===== src/rtl/relm_div_sequencer.sv =====
// Multi-cycle divide controller: owns the ReLM custom unit, issues DIV/DIVINIT/DIVLOOP/DIVMOD
// and loops the unit's A/CB results back through its own registers.
module relm_div_sequencer #(
  parameter int WD  = 32,
  parameter int WOP = 5,
  parameter int WC  = 64
) (
  input  logic             clk,
  input  logic             rst,
  input  logic             req_valid,
  output logic             req_ready,
  input  logic [WD-1:0]    req_n,
  input  logic [WD-1:0]    req_d,
  output logic             rsp_valid,
  input  logic             rsp_ready,
  output logic [WD-1:0]    rsp_q,
  output logic [WD-1:0]    rsp_r,
  output logic             rsp_dz,
  output logic             cu_own,
  output logic [WOP-1:0]   cu_op,
  output logic             cu_opb,
  output logic [WD-1:0]    cu_x,
  output logic [WD-1:0]    cu_a,
  output logic [WD-1:0]    cu_xb,
  output logic [WC+WD-1:0] cu_cb,
  input  logic [WD-1:0]    cu_a_in,
  input  logic [WC+WD-1:0] cu_cb_in
);

  localparam int WCB = WC + WD;
  localparam int LW  = $clog2(WD);

  localparam logic [2:0] S_IDLE = 3'd0;
  localparam logic [2:0] S_DIV  = 3'd1;
  localparam logic [2:0] S_CALC = 3'd2;
  localparam logic [2:0] S_INIT = 3'd3;
  localparam logic [2:0] S_LOOP = 3'd4;
  localparam logic [2:0] S_MOD  = 3'd5;
  localparam logic [2:0] S_DONE = 3'd6;

  localparam logic [1:0] OP_DIV     = 2'b00;
  localparam logic [1:0] OP_DIVINIT = 2'b01;
  localparam logic [1:0] OP_DIVLOOP = 2'b10;
  localparam logic [1:0] OP_DIVMOD  = 2'b11;

  logic [2:0]     state;
  logic [WD-1:0]  a_q;
  logic [WCB-1:0] cb_q;
  logic [WD-1:0]  n_q;
  logic [WD-1:0]  d_q;
  logic [WD-1:0]  q_q;
  logic [WD-1:0]  r_q;
  logic           dz_q;
  logic [WD-1:0]  q0_q;

  // Position of the highest set bit; A and CB.b hold one-hot values in CALC.
  function automatic logic [LW-1:0] msb_pos(input logic [WD-1:0] v);
    msb_pos = '0;
    for (int i = 0; i < WD; i++) begin
      if (v[i]) msb_pos = LW'(i);
    end
  endfunction

  logic [LW-1:0] log_n;
  logic [LW-1:0] log_d;
  logic          q_zero;
  logic [WD-1:0] q0_next;

  always_comb begin
    log_n   = msb_pos(a_q);
    log_d   = msb_pos(cb_q[WD-1:0]);
    q_zero  = (a_q == '0) || (log_n < log_d);
    q0_next = {{(WD-1){1'b0}}, 1'b1} << (log_n - log_d);
  end

  // CALC keeps ownership but issues no sub-op, so x/a/xb/cb stay zero there.
  logic [1:0] sub_op;
  logic       issue;

  always_comb begin
    cu_own = 1'b0;
    issue  = 1'b0;
    sub_op = OP_DIV;
    cu_a   = '0;
    cu_xb  = '0;
    cu_cb  = '0;
    case (state)
      S_DIV: begin
        cu_own = 1'b1;
        issue  = 1'b1;
        sub_op = OP_DIV;
        cu_a   = n_q;
        cu_xb  = d_q;
      end
      S_CALC: cu_own = 1'b1;
      S_INIT: begin
        cu_own = 1'b1;
        issue  = 1'b1;
        sub_op = OP_DIVINIT;
        cu_a   = q0_q;
        cu_cb  = cb_q;
      end
      S_LOOP: begin
        cu_own = 1'b1;
        issue  = 1'b1;
        sub_op = OP_DIVLOOP;
        cu_a   = a_q;
        cu_cb  = cb_q;
      end
      S_MOD: begin
        cu_own = 1'b1;
        issue  = 1'b1;
        sub_op = OP_DIVMOD;
        cu_a   = a_q;
        cu_cb  = cb_q;
      end
      default: ;
    endcase
    cu_opb = cu_own;
    cu_op  = cu_own ? WOP'(3'b101) : '0;
    cu_x   = issue ? (WD'(sub_op) << WOP) : '0;
  end

  assign req_ready = (state == S_IDLE);
  assign rsp_valid = (state == S_DONE);
  assign rsp_q     = q_q;
  assign rsp_r     = r_q;
  assign rsp_dz    = dz_q;

  always_ff @(posedge clk) begin
    if (rst) begin
      state <= S_IDLE;
      a_q   <= '0;
      cb_q  <= '0;
      n_q   <= '0;
      d_q   <= '0;
      q_q   <= '0;
      r_q   <= '0;
      dz_q  <= 1'b0;
      q0_q  <= '0;
    end else begin
      case (state)
        S_IDLE: begin
          if (req_valid) begin
            n_q <= req_n;
            d_q <= req_d;
            if (req_d == '0) begin
              q_q   <= '1;
              r_q   <= req_n;
              dz_q  <= 1'b1;
              state <= S_DONE;
            end else begin
              state <= S_DIV;
            end
          end
        end
        S_DIV: begin
          a_q   <= cu_a_in;
          cb_q  <= cu_cb_in;
          state <= S_CALC;
        end
        S_CALC: begin
          if (q_zero) begin
            q_q   <= '0;
            r_q   <= n_q;
            dz_q  <= 1'b0;
            state <= S_DONE;
          end else begin
            q0_q  <= q0_next;
            state <= S_INIT;
          end
        end
        S_INIT: begin
          a_q   <= cu_a_in;
          cb_q  <= cu_cb_in;
          state <= S_LOOP;
        end
        S_LOOP: begin
          a_q  <= cu_a_in;
          cb_q <= cu_cb_in;
          if (cu_a_in == '0) state <= S_MOD;
        end
        S_MOD: begin
          a_q   <= cu_a_in;
          cb_q  <= cu_cb_in;
          q_q   <= cu_cb_in[WD-1:0];
          r_q   <= cu_a_in;
          dz_q  <= 1'b0;
          state <= S_DONE;
        end
        S_DONE: begin
          if (rsp_ready) state <= S_IDLE;
        end
        default: state <= S_IDLE;
      endcase
    end
  end

endmodule


===== config.mk =====
export PLATFORM = ihp-sg13g2
export DESIGN_NAME = relm_div_sequencer
export DESIGN_NICKNAME = d
export VERILOG_FILES = /design/src/rtl/relm_div_sequencer.sv
export SDC_FILE = /design/constraint.sdc
export NUM_CORES = 1
export LEC_CHECK = 0
export BUFFER_PORTS_ARGS = -buffer_cell sg13g2_buf_2
export CORE_ASPECT_RATIO = 1.1
export CORE_MARGIN = 20
export CORE_UTILIZATION = 45
export DETAILED_ROUTE_END_ITERATION = 7
export GPL_TIMING_DRIVEN = 0
export MAX_ROUTING_LAYER = Metal4
export PLACE_DENSITY = 0.73
export REMOVE_ABC_BUFFERS = 1
export SETUP_SLACK_MARGIN = 0.2
export SLEW_MARGIN = 0
export SYNTH_ARGS = -nofsm -noshare
export SYNTH_HDL_FRONTEND = slang
export SYNTH_SLANG_ARGS = --single-unit

===== constraint.sdc =====
create_clock -name clk -period 3.2 [get_ports clk]
set_input_delay 0.8 -clock clk [delete_from_list [all_inputs] [get_ports clk]]
set_output_delay 0.8 -clock clk [all_outputs]
set_load 0.01 [all_outputs]

Yosys cells after proc, flatten, opt, wreduce, memory -nomap -nowiden
Index checks and enable logic that the tools add are counted.
- register bits: 292
- input bits: 196
- output and inout bits: 266
- logic and storage cells: 126
- add/sub/neg operators: 1
- order comparisons: 1
- eq/ne operators: 11
- shift operators: 1
- muxes and demuxes: 88
- bitwise operators: 1
- reductions and logical operators: 14
- operators with widths (operator ; count):
    $mux 5 ; 59
    $pmux 32 s3 ; 3
    $mux 32 ; 7
    $logic_not 32->1 ; 3
    $mux 96 ; 1
    $shl 1x5->32 const A ; 1
    $pmux 3 s7 ; 1
    $mux 3 ; 6
    $eq 3x3->1 const B ; 3
    $mux 1 ; 7
    $mux 7 ; 1
    $eq 3x2->1 const B ; 2
    $ne 2x2->1 const B ; 3
    $pmux 2 s3 ; 1
    $lt 5x5->1 ; 1
    $reduce_or 5->1 ; 1
    $sub 5x5->5 ; 1
    $ne 2x1->1 const B ; 2
    $reduce_and 2->1 ; 2
    $reduce_and 4->1 ; 1
    $reduce_or 4->1 ; 1
    $eq 3x1->1 const B ; 1
    $logic_not 3->1 ; 1
    $pmux 1 s3 ; 1
    7 further kinds ; 7

Longest topological paths before layout
Gate-level depths: netlist of run 1.
- depth in word-level cells: 35
- gate-level depth with buffers: 16
- gate-level depth less buffers: 10

Least setup slack after synthesis of run 1
No wires, ideal clock.
- kind: input -> register
- from: input req_d[24]
- to: register r_q[10] (netlist: rsp_r[10])
- library setup time: 0.126 ns
- data arrival time: 1.937 ns
- required time: 3.074 ns
- path slack: 1.138 ns
- stages on the path: 11
- buffers on the path: 2
- cell sequence: nor4_1 -> nand4_1 -> nor2_1 -> a21oi_1 -> o21ai_1 -> inv_1 -> nor3_2 -> buf_8 -> buf_2 -> and3_1 -> nor3_1
- word-level cells in the longest chain between the ends: 3
- RTL lines (item ; RTL line ; RTL):
    start, declared ; 13 ; input logic [WD-1:0] req_d,
    $logic_not 32->1 ; 147 ; if (req_d == '0) begin
    $ne 2x1->1 (no source line) ; -- ;
    $reduce_and 4->1 (no source line) ; -- ;
    end signal, assigned ; 149 ; r_q <= req_n;
    end signal, assigned ; 165 ; r_q <= n_q;
    end signal, assigned ; 187 ; r_q <= cu_a_in;
    end, declared ; 52 ; logic [WD-1:0] r_q;
Every way passes these cells.
A chain may end at the register's enable or synchronous reset.

Worst setup path after layout of run 1
- from: register state[2]
- to: output cu_op[0]
- word-level cells in the longest chain between the ends: 4
- elaborated cells on any way between the ends: 8
- classes of those cells: eq/ne (5); mux (2); reduce/logical (1)
- RTL lines (item ; RTL line ; RTL):
    start, declared ; 46 ; logic [2:0] state;
    start signal, assigned ; 132 ; state <= S_IDLE;
    start signal, assigned ; 151 ; state <= S_DONE;
    start signal, assigned ; 153 ; state <= S_DIV;
    $eq 3x3->1 (tied with other cells) ; 87 ; case (state)
    $reduce_or 5->1 (no source line) (*) ; -- ;
    $mux 1 (*) ; 87 ;
    $mux 3 (*) ; 120 ; cu_op = cu_own ? WOP'(3'b101) : '0;
    end, declared ; 20 ; output logic [WOP-1:0] cu_op,
Mark *: on every way between the ends. The rest lies on a longest branch, timed or not.

==> reports/metrics.cfg, run 1 <==
[status]
status = completed

[global_route]
antenna_found_initial = 0
grt_pass1_vias = 16500
gr-usage-all-layers_pct = 17.3
grt_max_degree = 9
grt_pass1_wl_um = 123000
grt_overflow_total = 0

[sta]
finClkSkew_ps = 15.8
hold_viol = 0
maxSlewViolCount = 0
rsz0062_at_grt = true
setup_viol = 0
finalCritPeriodShare_pct = 88.9
fmax_mhz = 352
maxSlewHeadroom_pct = 78.2
finalCriticalPeriod_ps = 2840
drv_fanout = 0
tightest_slew_ps = 546

[die]
num_tap_cells = 0
start_util_pct = 45.8
rows = 69
io_pins = 462
die_h_um = 305
fp.coreArea_um2 = 62700
die_area_um2 = 85700
die_x_um = 281

[logic_synthesis]
syn_area_um2 = 28700
synth_top_area_share_pct = 49.8
yosys.area.top_type = dfrbpq_1
synthCells = 1946
avgSynthCellArea_um2 = 14.8
synth-main-ff-cell = dfrbpq_1
synth_common_cells = nand2_1 (467), dfrbpq_1 (292), a21oi_1 (245)
synth_seq_cells = 292
synth_cell_types = 36
synth.most_common_cell = nand2_1
ys_top_cells_by_area = dfrbpq_1 (50%), nand2_1 (12%), a21oi_1 (7.7%)
yosysWarnings = 1
yosysSeqAreaShare_pct = 49.8

[detailed_routing]
via_per_inst = 5.72
totalWireLength_um = 83500
drc = 0
dr.pass1.iters = 5
drt-wirelength-per-cell_um = 30.2
drt_iter0_markers = 1003
drtAntennaViolNets = 0
routed-via-count = 15800

[layout]
design_area_um2 = 36900
areaGrowthSynthToFinish_pct = 28.6
instances_no_fill = 2760
fill_cells = 3486
drive_gt1_share_pct = 19.2
final_nets = 2954
num_antenna_cells = 0

[cts]
htree_levels = 3
cts_tree = built
clk_path_buf_depth = 3
clkSlewWorstSetupHoldPaths_ps = 30
ctsHoldBuffers = 0
cts_buffers = 46
clk_latency_ps = 320
root_buffer = buf_8
cts.sinks = 292

[place]
dp_cells = 2706
place_hpwl_um = 68400
post_dp_cell_area_um2 = 34800
gp_congestion = 0.777
port_buffers = 428

[critical_path]
crit_top_cell = buf_1
crit_end = cu_op[0]
required_ps = 2400
worst-path-stages = 9
max_stage_delay_ps = 240
path_cells = buf_1 > buf_2 > nor2_1 > nand2_1 > buf_1 > buf_1 > buf_1 > nand2_1 > buf_2
r2r_slack_ps = 420
cpLargestDelayFamily = buffers and inverters
worstPathArrival_ps = 2040
path_buf_inv = 6
worstSetupEndpointType = output pin
startpoint = state[2]$_SDFFE_PP0P_
crit_fanout = 8
critical_path.slowest_cell = buf_1
cp-start-kind = flop
ff2ff_path_depth = 14
critical_path_class = reg -> out
r2r-end = rsp_q[0]$_SDFFE_PP0P_
rr_startpoint = cb_q[22]$_SDFFE_PP0P_

[pwr]
p_leak_nw = 1790
power_density_nw_per_um2 = 416
vdd_ir_drop_max_mv = 9.60

[hold_path]
hp-class = reg -> reg

[flow_run]
maxCapViolCount = 0

-- area by class of cell --
| type | instances | area, um^2 | share of cell area, % |
|---|---|---|---|
| Multi-Input combinational cell | 1394 | 12400 | 33.6 |
| Clock buffer | 49 | 2030 | 5.49 |
| Timing Repair Buffer | 648 | 5550 | 15.0 |
| Clock inverter | 1 | 10.9 | 0.0295 |
| Sequential cell | 292 | 14300 | 38.7 |
| Tie cell | 325 | 2360 | 6.38 |
| Inverter | 51 | 278 | 0.751 |
-- metrics by stage --
step	TNS [ps]	setup slack (ps)	power [mW]	hold WS, ps	utilization (%)
floorplan	-69190	-1630	9.93	262	-
global placement	-711140	-3720	10.6	272	53.0
detailed placement	-6780	-429	12.1	275	55.5
CTS	0	202	15.3	282	58.8
global route	0	193	16.1	294	58.9
finish	0	357	15.4	280	58.9
-- what timing repair did --
item,in CTS,in global routing
hold endpoints to repair,0,0
setup buffers,1,3
endpoints found under the setup margin,89,91
resized for setup,17,18
pin swaps,0,1
-- metal layers --
metal	vias to the layer above	share of wire [%]	wire length, um	global-route usage, %
Metal5	-	0	0	-
Metal2	7298	50	41700	30.0
Metal4	0	4.1	3440	0.504
Metal3	451	46	38300	20.4
Metal1	8031	-	-	-
-- how the worst min path moves through the flow --
stage / cells after the start / startpoint / slack [ps] / to
after floorplan: 2 / q0_q[0]$_SDFFE_PP0P_ / 260 / q0_q[0]$_SDFFE_PP0P_
after global placement: 2 / q0_q[25]$_SDFFE_PP0P_ / 270 / q0_q[25]$_SDFFE_PP0P_
after detailed placement: 2 / q0_q[24]$_SDFFE_PP0P_ / 270 / q0_q[24]$_SDFFE_PP0P_
after CTS: 2 / q0_q[24]$_SDFFE_PP0P_ / 280 / q0_q[24]$_SDFFE_PP0P_
after global routing: 2 / q0_q[15]$_SDFFE_PP0P_ / 290 / q0_q[15]$_SDFFE_PP0P_
final: 2 / q0_q[24]$_SDFFE_PP0P_ / 280 / q0_q[24]$_SDFFE_PP0P_
-- kinds of logic (layout without fill, tap and decap cells) --
group | count (synthesis) | count (layout) | share of synthesized area, %
multiplexers | 2 | 2 | 0.126
flip-flops | 292 | 292 | 49.8
buffers and inverters | 258 | 749 | 6.92
other | 2 | 325 | 0.0505
AND/OR/NAND/NOR | 938 | 938 | 27.6
XOR/XNOR | 6 | 6 | 0.303
AO/OA/AOI/OAI | 448 | 448 | 15.2
-- power by group --
part	internal, mW	switching (mW)
registers	6.27	0.476
logic	1.96	3.51
clock network	2.02	1.12
total	10.3	5.10
-- worst register-to-register path, stage by stage, from the launching register on --
cell      delay [ps]
dfrbpq_1         250
nor4_2           280
nand3_1          240
a221oi_1         490
nor2_2           150
nand4_1           80
and4_1           260
nor2_2            70
buf_2            130
buf_2            130
nand2_2           30
buf_2            130
buf_4            160
buf_4            150
a221oi_1          90
-- cells in the final DEF, fill, tap and decap left out, types with 2 or more instances in the layout --
cell / synthesis / final
nand2_1: 467 / 467
buf_2: 20 / 457
dfrbpq_1: 292 / 292
tiehi: 1 / 292
a21oi_1: 245 / 245
buf_1: 172 / 188
and2_1: 172 / 172
o21ai_1: 122 / 122
nor2_1: 64 / 64
inv_1: 51 / 51
nor3_1: 45 / 45
a221oi_1: 40 / 40
buf_16: 0 / 40
nand3_1: 37 / 37
and3_1: 33 / 33
tielo: 1 / 33
a22oi_1: 32 / 32
nor4_1: 31 / 31
nand2b_1: 20 / 20
or2_1: 19 / 19
nand4_1: 12 / 12
nor2b_1: 11 / 10
buf_8: 7 / 9
a21o_1: 7 / 7
nor4_2: 7 / 7
xor2_1: 4 / 4
or3_1: 4 / 4
nand2_2: 3 / 3
or4_1: 3 / 3
nor3_2: 3 / 3
nand3b_1: 3 / 3
nor2_2: 3 / 3
buf_4: 8 / 3
a21oi_2: 2 / 2
mux2_1: 2 / 2
xnor2_1: 2 / 2
-- sequential cells by signal, indices dropped and copies added, names as in the netlist --
signal and count:
n_q 32, q0_q 32, rsp_dz 1, d_q 32, state 3, rsp_r 32, cb_q 96, rsp_q 32
a_q 32
Power figures use the tool's default switching activity.
==> run 2: changes to the inputs <==
--- a/config.mk
+++ b/config.mk
@@ -5,6 +5,7 @@
 export SDC_FILE = /design/constraint.sdc
 export NUM_CORES = 1
 export LEC_CHECK = 0
+export ABC_AREA = 1
 export BUFFER_PORTS_ARGS = -buffer_cell sg13g2_buf_2
 export CORE_ASPECT_RATIO = 1.1
 export CORE_MARGIN = 20
==> run 2 against run 1 <==
  * Sequential cell count unchanged
  * Worst hold slack improved by 6.6 ps
  * Core utilization rose by 2.6 points
  * Clock-buffer cell count is the same
  * Via count up 5.2%
  * Routed wire length rose by 4.6%
  * Critical path type is now reg -> reg
  * Largest cell class unchanged
==> reports/metrics.cfg, run 2 <==
[status]
status = completed

[sta]
drv_fanout = 0  ; unchanged
maxSlewViolCount = 0  ; unchanged
finClkSkew_ps = 14.7  ; -1.12 ps
finalCriticalPeriod_ps = 3200  ; +353 ps
setup_viol = 0  ; unchanged
timing.hold.ws_ps = 287  ; +6.62 ps
finalCritPeriodShare_pct = 99.9  ; +11 points
hold_viol = 0  ; unchanged
tightest_slew_ps = 449  ; -97.0 ps
fmax_mhz = 313  ; -11%
rsz0062_at_grt = true
maxSlewHeadroom_pct = 82.1  ; +3.9 points

[logic_synthesis]
yosysWarnings = 1  ; unchanged
synth-xor-area-share_pct = 0.297  ; -0.0066 points
synth.area.mux_share_pct = 0  ; -0.13 points
yosys.area.top_type = dfrbpq_1
synth_comb_area_leader = simple AND/OR/NAND/NOR gates
synth_seq_cells = 292  ; unchanged
avgSynthCellArea_um2 = 14.5  ; -1.6%
synth_top_area_share_pct = 48.7  ; -1.1 points
syn_area_um2 = 29400  ; +2.2%
yosys.area_share.simple_pct = 25.1  ; -2.4 points
synth_cell_types = 32  ; -11%
synthCells = 2022  ; +3.9%
synth-main-ff-cell = dfrbpq_1
synth.most_common_cell = dfrbpq_1
ys_top_cells_by_area = dfrbpq_1 (49%), a21oi_1 (7.5%), nand2_1 (6.6%)
yosysSeqAreaShare_pct = 48.7  ; -1.1 points
synth_common_cells = dfrbpq_1 (292), nand2_1 (266), a21oi_1 (243)
synth_compound_area_share_pct = 15.5  ; +0.27 points

[pwr]
power_density_nw_per_um2 = 539  ; +30%
power_frac_clock_pct = 14.7  ; -5.7 points
finalPower_mw = 21.3  ; +39%
p_switching_mw = 7.60  ; +49%
vdd_ir_drop_max_mv = 19.2  ; +99%
p_int_mw = 13.7  ; +34%
swShare_pct = 35.7  ; +2.5 points
comb_power_share_pct = 50.5  ; +15 points
seq_power_share_pct = 34.8  ; -9.1 points
p_leak_nw = 1790  ; -0.25%

[detailed_routing]
routed-via-count = 16600  ; +5.2%
dr.pass1.iters = 5  ; unchanged
drc = 0  ; unchanged
drtAntennaViolNets = 0  ; unchanged
totalWireLength_um = 87300  ; +4.6%
drt-wirelength-per-cell_um = 29.7  ; -1.8%
via_per_inst = 5.64  ; -1.3%
drt_iter0_markers = 1024  ; +2.1%

[cts]
cts.sinks = 292  ; unchanged
cts_buffers = 46  ; unchanged
root_buffer = buf_8
clkSlewWorstSetupHoldPaths_ps = 30  ; about the same
clk_path_buf_depth = 3  ; unchanged
clk_latency_ps = 320  ; about the same
htree_levels = 3  ; unchanged
ctsHoldBuffers = 0  ; unchanged
cts_tree = built

[die]
die_h_um = 308  ; +0.96%
io_pins = 462  ; unchanged
start_util_pct = 45.6  ; -0.20 points
rows = 70  ; +1.4%
die_x_um = 284  ; +0.95%
fp.coreArea_um2 = 64400  ; +2.7%
die_area_um2 = 87300  ; +1.9%
num_tap_cells = 0  ; unchanged

[global_route]
grt_max_degree = 9  ; unchanged
grt_overflow_total = 0  ; unchanged
grt_pass1_wl_um = 124000  ; +0.74%
antenna_found_initial = 0  ; unchanged
grt_pass1_vias = 16600  ; +0.88%
gr-usage-all-layers_pct = 17.3  ; about the same

[layout]
instances_no_fill = 2940  ; +6.5%
fill_cells = 3506  ; +0.57%
areaGrowthSynthToFinish_pct = 34.8
layout_common_cells = buf_2 (449), tiehi (292), dfrbpq_1 (287)
top_register = cb_q
final_nets = 3134  ; +6.1%
num_antenna_cells = 0  ; unchanged
fin_util_pct = 61.5  ; +2.6 points
largest_reg_flops = 96  ; unchanged
drive_gt1_share_pct = 24.7  ; +5.5 points
final_common_cell = buf_2

[critical_path]
worstPathArrival_ps = 3380  ; +1340 ps
critical_path.slowest_cell = dfrbpq_1
critical_path_class = reg -> reg
cp-start-kind = flop
required_ps = 3380  ; +980 ps
max_stage_delay_ps = 180  ; -60 ps
worstSetupEndpointType = flop
crit_fanout = 4  ; -4
crit_top_cell = buf_1

[flow_run]
maxCapViolCount = 0  ; unchanged

[place]
dp_cells = 2822  ; +4.3%
gp_congestion = 0.722  ; -7.0%
place_hpwl_um = 69800  ; +2.0%
port_buffers = 428  ; unchanged

[hold_path]
hp-class = reg -> reg

[run 2: cell types whose count changed in the layout (fill, tap and decap cells not counted), moves of 57 or more]
cell / change
nor2_1: +124
inv_1: +156
buf_1: +57
nand2_1: -218
and2_1: -171
o21ai_1: +84
[run 2: worst paths after layout]
check | startpoint | endpoint | slack, ps | cells past startpoint
max | cb_q[1]$_SDFFE_PP0P_ | q0_q[14]$_SDFFE_PP0P_ | 3 | 32
min | cb_q[44]$_SDFFE_PP0P_ | cb_q[44]$_SDFFE_PP0P_ | 290 | 2
max reg2reg | cb_q[1]$_SDFFE_PP0P_ | q0_q[14]$_SDFFE_PP0P_ | 3 | 32
min reg2reg | cb_q[44]$_SDFFE_PP0P_ | cb_q[44]$_SDFFE_PP0P_ | 290 | 2
[run 2: final cells by class]
class                           count  area [um^2]  share of cell area [%]
Tie cell                          325         2360                    5.96
Sequential cell                   292        14300                    36.2
Clock inverter                      1         10.9                  0.0275
Timing Repair Buffer              737         7480                    18.9
Clock buffer                       49         2030                    5.12
Multi-Input combinational cell   1320        12200                    30.8
Inverter                          216         1220                    3.08
[run 2: per-stage QoR]
step                setup TNS [ps]  cell area (um^2)  worst slack (ps)
finish                           0             39600              3.48
global route                -12170             39600              -238
CTS                              0             38200               150
floorplan                  -992980             29900             -6750
global placement          -2211160             33800             -9940
detailed placement          -35320             35500             -1080
[run 2: power by group through the flow]
stage          registers (mW)  logic [mW]  clock network, mW
2_1_floorplan            6.73        3.87                  0
3_3_place_gp             6.43        5.18                  0
3_5_place_dp             7.44        7.73                  0
4_1_cts                  7.41        8.50               3.16
5_1_grt                  7.51        11.6               3.29
6_report                 7.41        10.8               3.13
[run 2: what timing repair did]
| item | CTS | global route |
|---|---|---|
| setup buffers | 34 | 34 |
| setup endpoints to repair | 101 | 104 |
| pin swaps | 10 | 60 |
| gates resized for setup | 74 | 127 |
[run 2: layer usage]
metal,vias to the layer above,global-route usage (%),part of all wire [%],routed length [um]
Metal4,0,0.712,5.1,4450
Metal1,8342,-,-,-
Metal5,-,-,0,0
Metal2,7655,30.6,51,44600
Metal3,599,19.8,44,38300
[run 2: cells by family (layout without fill, tap and decap cells)]
family,after synthesis,after routing
other cells,2,325
xor+xnor,6,6
buf+inv,408,1003
simple gates,832,832
compound gates,482,482
flops,292,292
[run 2: critical path: cells and delay by family (launching register included)]
family / cells / cell delay, ps
AO/OA/AOI/OAI: 11 / 1050
AND/OR/NAND/NOR: 10 / 960
buffers and inverters: 10 / 770
XOR/XNOR: 1 / 110
flip-flops: 1 / 180
